[src/rtl/alu_ctrl_encoder.sv]
// ALU control encoder: maps a 3-bit ALUControl code plus register fields into a
// packed instruction word and buffers it in a DEPTH-entry FIFO. Define
// ALU_ENC_EMIT_CNT_EN to add the 16-bit emit_cnt pop counter port.
module alu_ctrl_encoder #(
    parameter int DEPTH = 4
) (
    input  logic                     clk,
    input  logic                     rst,
    input  logic                     in_valid,
    output logic                     in_ready,
    input  logic [2:0]               in_aluctl,
    input  logic [4:0]               in_rd,
    input  logic [4:0]               in_rs1,
    input  logic [4:0]               in_rs2,
    input  logic [4:0]               in_op,
    output logic                     out_valid,
    input  logic                     out_ready,
    output logic [31:0]              out_instr,
    output logic [1:0]               out_aluop,
    output logic [2:0]               out_funct3,
    output logic [6:0]               out_funct7,
    output logic                     full,
    output logic                     empty,
    output logic [$clog2(DEPTH):0]   level
`ifdef ALU_ENC_EMIT_CNT_EN
    ,
    output logic [15:0]              emit_cnt
`endif
);

    localparam int AW = $clog2(DEPTH);
    localparam int LW = AW + 1;

    logic [1:0]    enc_aluop;
    logic [2:0]    enc_funct3;
    logic [31:0]   word_in;
    logic          push;
    logic          pop;

    logic [AW-1:0] wr_ptr_reg;
    logic [AW-1:0] rd_ptr_reg;
    logic [LW-1:0] level_reg;
    logic [LW-1:0] level_next;
    logic [31:0]   mem [DEPTH];

    always_comb begin
        enc_aluop  = 2'b00;
        enc_funct3 = 3'b000;
        case (in_aluctl)
            3'b000:  begin enc_aluop = 2'b01; enc_funct3 = 3'b001; end
            3'b001:  begin enc_aluop = 2'b01; enc_funct3 = 3'b010; end
            3'b010:  begin enc_aluop = 2'b01; enc_funct3 = 3'b011; end
            3'b011:  begin enc_aluop = 2'b01; enc_funct3 = 3'b100; end
            3'b100:  begin enc_aluop = 2'b00; enc_funct3 = 3'b101; end
            3'b101:  begin enc_aluop = 2'b00; enc_funct3 = 3'b110; end
            3'b110:  begin enc_aluop = 2'b00; enc_funct3 = 3'b000; end
            default: begin enc_aluop = 2'b00; enc_funct3 = 3'b111; end
        endcase
    end

    assign word_in = {7'b0000000, in_rs2, in_rs1, enc_funct3, in_rd, in_op, enc_aluop};

    assign full     = (level_reg == LW'(DEPTH));
    assign empty    = (level_reg == '0);
    assign in_ready = !full;
    assign out_valid = !empty;
    assign level    = level_reg;

    // A push while full is refused even if a pop frees a slot this cycle.
    assign push = in_valid && !full;
    assign pop  = out_valid && out_ready;

    always_comb begin
        level_next = level_reg;
        case ({push, pop})
            2'b10:   level_next = level_reg + LW'(1);
            2'b01:   level_next = level_reg - LW'(1);
            default: level_next = level_reg;
        endcase
    end

    always_ff @(posedge clk) begin
        if (rst) begin
            wr_ptr_reg <= '0;
            rd_ptr_reg <= '0;
            level_reg  <= '0;
        end else begin
            if (push)
                wr_ptr_reg <= wr_ptr_reg + AW'(1);
            if (pop)
                rd_ptr_reg <= rd_ptr_reg + AW'(1);
            level_reg <= level_next;
        end
    end

    // Storage is never reset; stale entries are hidden by the empty mask below.
    for (genvar gi = 0; gi < DEPTH; gi++) begin : g_entry
        always_ff @(posedge clk) begin
            if (!rst && push && (wr_ptr_reg == AW'(gi)))
                mem[gi] <= word_in;
        end
    end

    assign out_instr  = empty ? 32'h0 : mem[rd_ptr_reg];
    assign out_aluop  = out_instr[1:0];
    assign out_funct3 = out_instr[14:12];
    assign out_funct7 = out_instr[31:25];

`ifdef ALU_ENC_EMIT_CNT_EN
    logic [15:0] emit_cnt_reg;

    always_ff @(posedge clk) begin
        if (rst)
            emit_cnt_reg <= '0;
        else if (pop)
            emit_cnt_reg <= emit_cnt_reg + 16'd1;
    end

    assign emit_cnt = emit_cnt_reg;
`endif

endmodule
[config.mk]
export PLATFORM = asap7
export DESIGN_NAME = alu_ctrl_encoder
export DESIGN_NICKNAME = d
export VERILOG_FILES = /design/src/rtl/alu_ctrl_encoder.sv
export SDC_FILE = /design/constraint.sdc
export NUM_CORES = 1
export LEC_CHECK = 0
export BUFFER_PORTS_ARGS = -buffer_cell BUFx2_ASAP7_75t_R
export CAP_MARGIN = 15
export CELL_PAD_IN_SITES_DETAIL_PLACEMENT = 0
export CELL_PAD_IN_SITES_GLOBAL_PLACEMENT = 1
export CORE_MARGIN = 1
export CORE_UTILIZATION = 41
export CORNER = BC
export CTS_CLUSTER_SIZE = 25
export DETAILED_ROUTE_END_ITERATION = 16
export HOLD_SLACK_MARGIN = 12.0
export PLACE_DENSITY = 0.88
export SKIP_LAST_GASP = 1
export SYNTH_ARGS = -nofsm -noshare
export SYNTH_HDL_FRONTEND = slang
export SYNTH_SLANG_ARGS = --single-unit
[constraint.sdc]
# times in ps, capacitances in fF
create_clock -name clk -period 147 [get_ports clk]
set_input_delay 14.7 -clock clk [delete_from_list [all_inputs] [get_ports clk]]
set_output_delay 14.7 -clock clk [all_outputs]
set_load 2 [all_outputs]
-- After elaboration in Yosys (flattened, before gate mapping)
Memory sizes are Yosys's and may differ from the RTL's. A register that Yosys moved wholly into a read port is not among the register bits.
Index checks and enable logic that the tools add are counted.
- memories: 1
- memory bits (writable): 96
- bits in registers: 7
- memory list (memory ; depth ; bits a word ; read ports ; clocked after memory_dff ; write ports ; line ; RTL):
    mem ; 4 ; 24 ; 1 ; 1 ; 1 ; 44 ; logic [31:0] mem [DEPTH];
- add/sub/neg operators: 4
- reduce and logical (&&, ||, !) cells: 18
- equality and inequality tests: 12
- multiplexer cells: 23
- operators with widths (operator ; number):
    $mux 24 ; 3
    $reduce_or 24->1 ; 3
    $mux 32 ; 1
    $pmux 3 s7 ; 1
    $eq 3x3->1 const B ; 4
    $mux 1 ; 12
    $mux 2 ; 5
    $logic_and 1x1->1 ; 7
    $eq 2x2->1 const B ; 3
    $eq 3x2->1 const B ; 2
    $logic_not 3->1 ; 2
    $pmux 3 s2 ; 1
    $add 2x1->2 const B ; 2
    $eq 2x1->1 const B ; 2
    $reduce_or 4->1 ; 1
    $add 3x1->3 const B ; 1
    $eq 3x1->1 const B ; 1
    $logic_not 1->1 ; 3
    $sub 3x1->3 const B ; 1
    $logic_not 2->1 ; 1
    $reduce_bool 2->1 ; 1

-- Longest topological paths before layout
- depth in word-level cells: 11
- mapped depth: 7

-- Least setup slack after synthesis
No wires, ideal clock.
- path kind: flip-flop to output port
- start: register level_reg[2], in the netlist level[2]
- end: output out_instr[13]
- data arrival time: 165.9 ps
- stages on the path, launching flop included: 8
- required time: 132.3 ps
- setup slack: -33.6 ps
- cells stage by stage: DFFHQNx1 BUFx6f AND3x1 BUFx2 INVx1 BUFx2 OA21x2 BUFx2
- cells in the longest elaborated chain, start to end: 2
- RTL lines (element ; line ; RTL):
    start: declaration ; 42 ; logic [LW-1:0] level_reg;
    start signal: assignment ; 92 ; level_reg <= level_next;
    $logic_not 3->1 ; 64 ; assign empty = (level_reg == '0);
    via empty ; 23 ; output logic empty,
    $mux 32 ; 104 ; assign out_instr = empty ? 32'h0 : mem[rd_ptr_reg];
    end: declaration ; 18 ; output logic [31:0] out_instr,
The timed path passes the listed nets, and every way through them passes these cells.

==> impl_metrics.json <==
{
  "leakage_nw": 76.68,
  "clock_sinks": 105,
  "final_area_um2": 101.0,
  "synth_area_um2": 76.11,
  "ys_ff_latch": 105,
  "row_count": 50,
  "htreeDepth": 3,
  "grt_pass1_wl_mm": 2.933,
  "drt_pass1_iterations": 4,
  "cts_tree": "done",
  "netlist_instances": 635,
  "synth-compound-area-share_pct": 25.21,
  "cp-end-kind": "output port",
  "routabilityCongestion": 0.5390,
  "wl_per_cell_um": 2.082,
  "ys_types": 32,
  "slew_viol_final": 0,
  "violations": "negative setup slack",
  "io_buffers": 61,
  "dr_total_vias": 6235,
  "max_freq_mhz": 4521,
  "first_iter_violations": 153,
  "vias_per_cell": 6.704,
  "finalHoldViolations": 0,
  "crit_arrival_ps": 207,
  "worst_slack_ps": -74.21,
  "synth_simple_gate_area_share_pct": 20.63,
  "clock_path_buffers": 2,
  "grt_pass1_vias": 5837,
  "die_x_um": 15.62,
  "syn2layout_area_growth_pct": 32.70,
  "antenna_left": 0,
  "powerDensity_nw_per_um2": 33590,
  "cts-root-buf": "BUFx4",
  "finalSetupViolations": 140,
  "worstHoldPathType": "primary input to flop",
  "grt_max_degree": 29,
  "layout_commonest_cell": "BUFx2",
  "stdcell_count": 930,
  "drive_above_1_share_pct": 47.71,
  "final_util_pct": 55.20,
  "rsz0062_at_grt": "true",
  "drc": 0,
  "final_cell_mix": "BUFx2, DFFHQNx1, INVx1, AND3x1, AO21x1",
  "slew_headroom_pct": 81.53,
  "crit_path_max_fanout": 28,
  "synth_comb_area_leader": "compound AO/OA/AOI/OAI gates",
  "setup-tns-final_ps": -5583,
  "io_pins": 78,
  "avgSynthCellArea_um2": 0.1199,
  "status": "finished with violations",
  "worst_pin_slew_ps": 59.10,
  "yosysSeqAreaShare_pct": 40.23,
  "holdWs_ps": 13.49,
  "post-route-min-period_ps": 221.2,
  "clock_latency_ps": 50,
  "numCtsBuffers": 9,
  "dpl_cell_area_um2": 85.79,
  "timing.final.crit_share_pct": 150.5,
  "drt_wl_total_mm": 1.936,
  "core_area_um2": 183.0,
  "ys_warn_count": 1,
  "dp_cells": 801,
  "skew_ps": 3.322,
  "cap_violations": 0,
  "path_class": "flop to output port",
  "cp.required_ps": 132,
  "hpwl_mm": 1.178,
  "die-area_um2": 244.1,
  "n_antenna_cell": 0,
  "ir_worst_vdd_mv": 9.155,
  "start_util_pct": 41.59,
  "largest_reg_flops": 96,
  "gr-total-overflow": 0,
  "clk_pin_slew_ps": 23,
  "synth-xor-area-share_pct": 0.8429,
  "synthAdderAreaFrac_pct": 0,
  "nFillCells": 895,
  "grt_use_total_pct": 9.470,
  "nets": 852,
  "worstSetupStartpointType": "flop",
  "fp.dieH_um": 15.62
}
cells by family (layout without fill, tap and decap cells):
group | count (synthesis) | in the layout
AOI/OAI and AO/OA | 185 | 185
and+or+nand+nor | 173 | 173
buffers and inverters | 167 | 347
DFF | 105 | 105
xor gates and xnor gates | 4 | 4
other | 1 | 16
routing by layer:
layer | track usage (%) | wire length, µm | vias up | share of wire [%]
M7 | 0 | 0 | - | 0
M6 | 0 | 0 | 0 | 0
M5 | 2.745 | 56 | 0 | 2.9
M4 | 2.351 | 201 | 66 | 10
M3 | 19.94 | 997 | 407 | 51
M2 | 20.85 | 680 | 3329 | 35
M1 | - | - | 2433 | -
synth_stat cells:
master    instances  share of area, %
OR3x1             6              0.69
AND4x1            1              0.13
AOI22x1           1              0.19
AOI211x1          1              0.23
BUFx2            49               4.7
OR3x2             1              0.13
AO21x2           16               2.1
XNOR2x2           2              0.42
AO21x1           69               7.9
OA33x2            1              0.19
INVx3             1             0.096
AND2x4            8               1.5
XOR2x2            2              0.42
DFFHQNx1        105                40
NAND2x2           1              0.19
OA21x2           34               4.6
BUFx3             6              0.69
NAND2x1          58               6.7
AND2x2           17               2.0
BUFx6f            7               1.3
OA211x2          50               7.7
OAI21x1           2              0.31
BUFx4f            2              0.31
NOR2x1            2              0.23
AO211x2           2              0.61
TIELOx1           1             0.057
INVx1           100               5.7
INVx2             2              0.15
OR4x1             1              0.13
OR2x2             2              0.23
AOI21x1           9               1.4
AND3x1           76               8.7
worst paths after layout:
path	startpoint	end	depth (start not counted)	slack (ps)
max	flop	out_instr[14]	5	-74
min	out_ready	level[0]	5	13
max reg2reg	level[2]	mem[2][7]	9	-44
min reg2reg	mem[3][13]	mem[3][13]	1	37
timing repair:
item                                    4_1_cts  5_1_grt
hold buffers                                 66        2
endpoints found under the setup margin      126      140
pin swaps                                    50       18
cloned                                        9        5
endpoints found under the hold margin       105        2
resized for setup                            93       49
setup buffers                                27       15
worst max-delay path, stage by stage, from the launching register on:
cell	delay, ps
DFFHQNx2	50
BUFx6f	20
NAND2x1	9
OA211x2	27
OA21x2	19
BUFx2	16
area by class of cell:
cell class                      count  area (µm²)  area share, %
Timing Repair Buffer              226       22.93          22.71
Tie cell                           16      0.6998         0.6929
Multi-Input combinational cell    362       36.67          36.31
Clock buffer                       12       1.706          1.689
Clock inverter                      4      0.3645         0.3609
Inverter                          103       4.855          4.807
Timing Repair inverter              2      0.1895         0.1877
Tap cell                          100       2.916          2.887
Sequential cell                   105       30.66          30.36
per-stage QoR:
| step | setup slack, ps | power [mW] |
|---|---|---|
| after floorplan | -15.57 | 2.435 |
| after global placement | -13.44 | 2.583 |
| after detailed placement | -15.59 | 2.596 |
| after CTS | -71.38 | 3.359 |
| after global routing | -80.52 | 3.476 |
| final | -74.21 | 3.392 |
report_power, final:
group	switching (mW)	internal, mW	total [mW]
combinational	0.436	0.584	1.02
sequential	0.139	1.52	1.66
clock	0.395	0.320	0.715
Note: power is estimated with default switching activity, not from simulation.
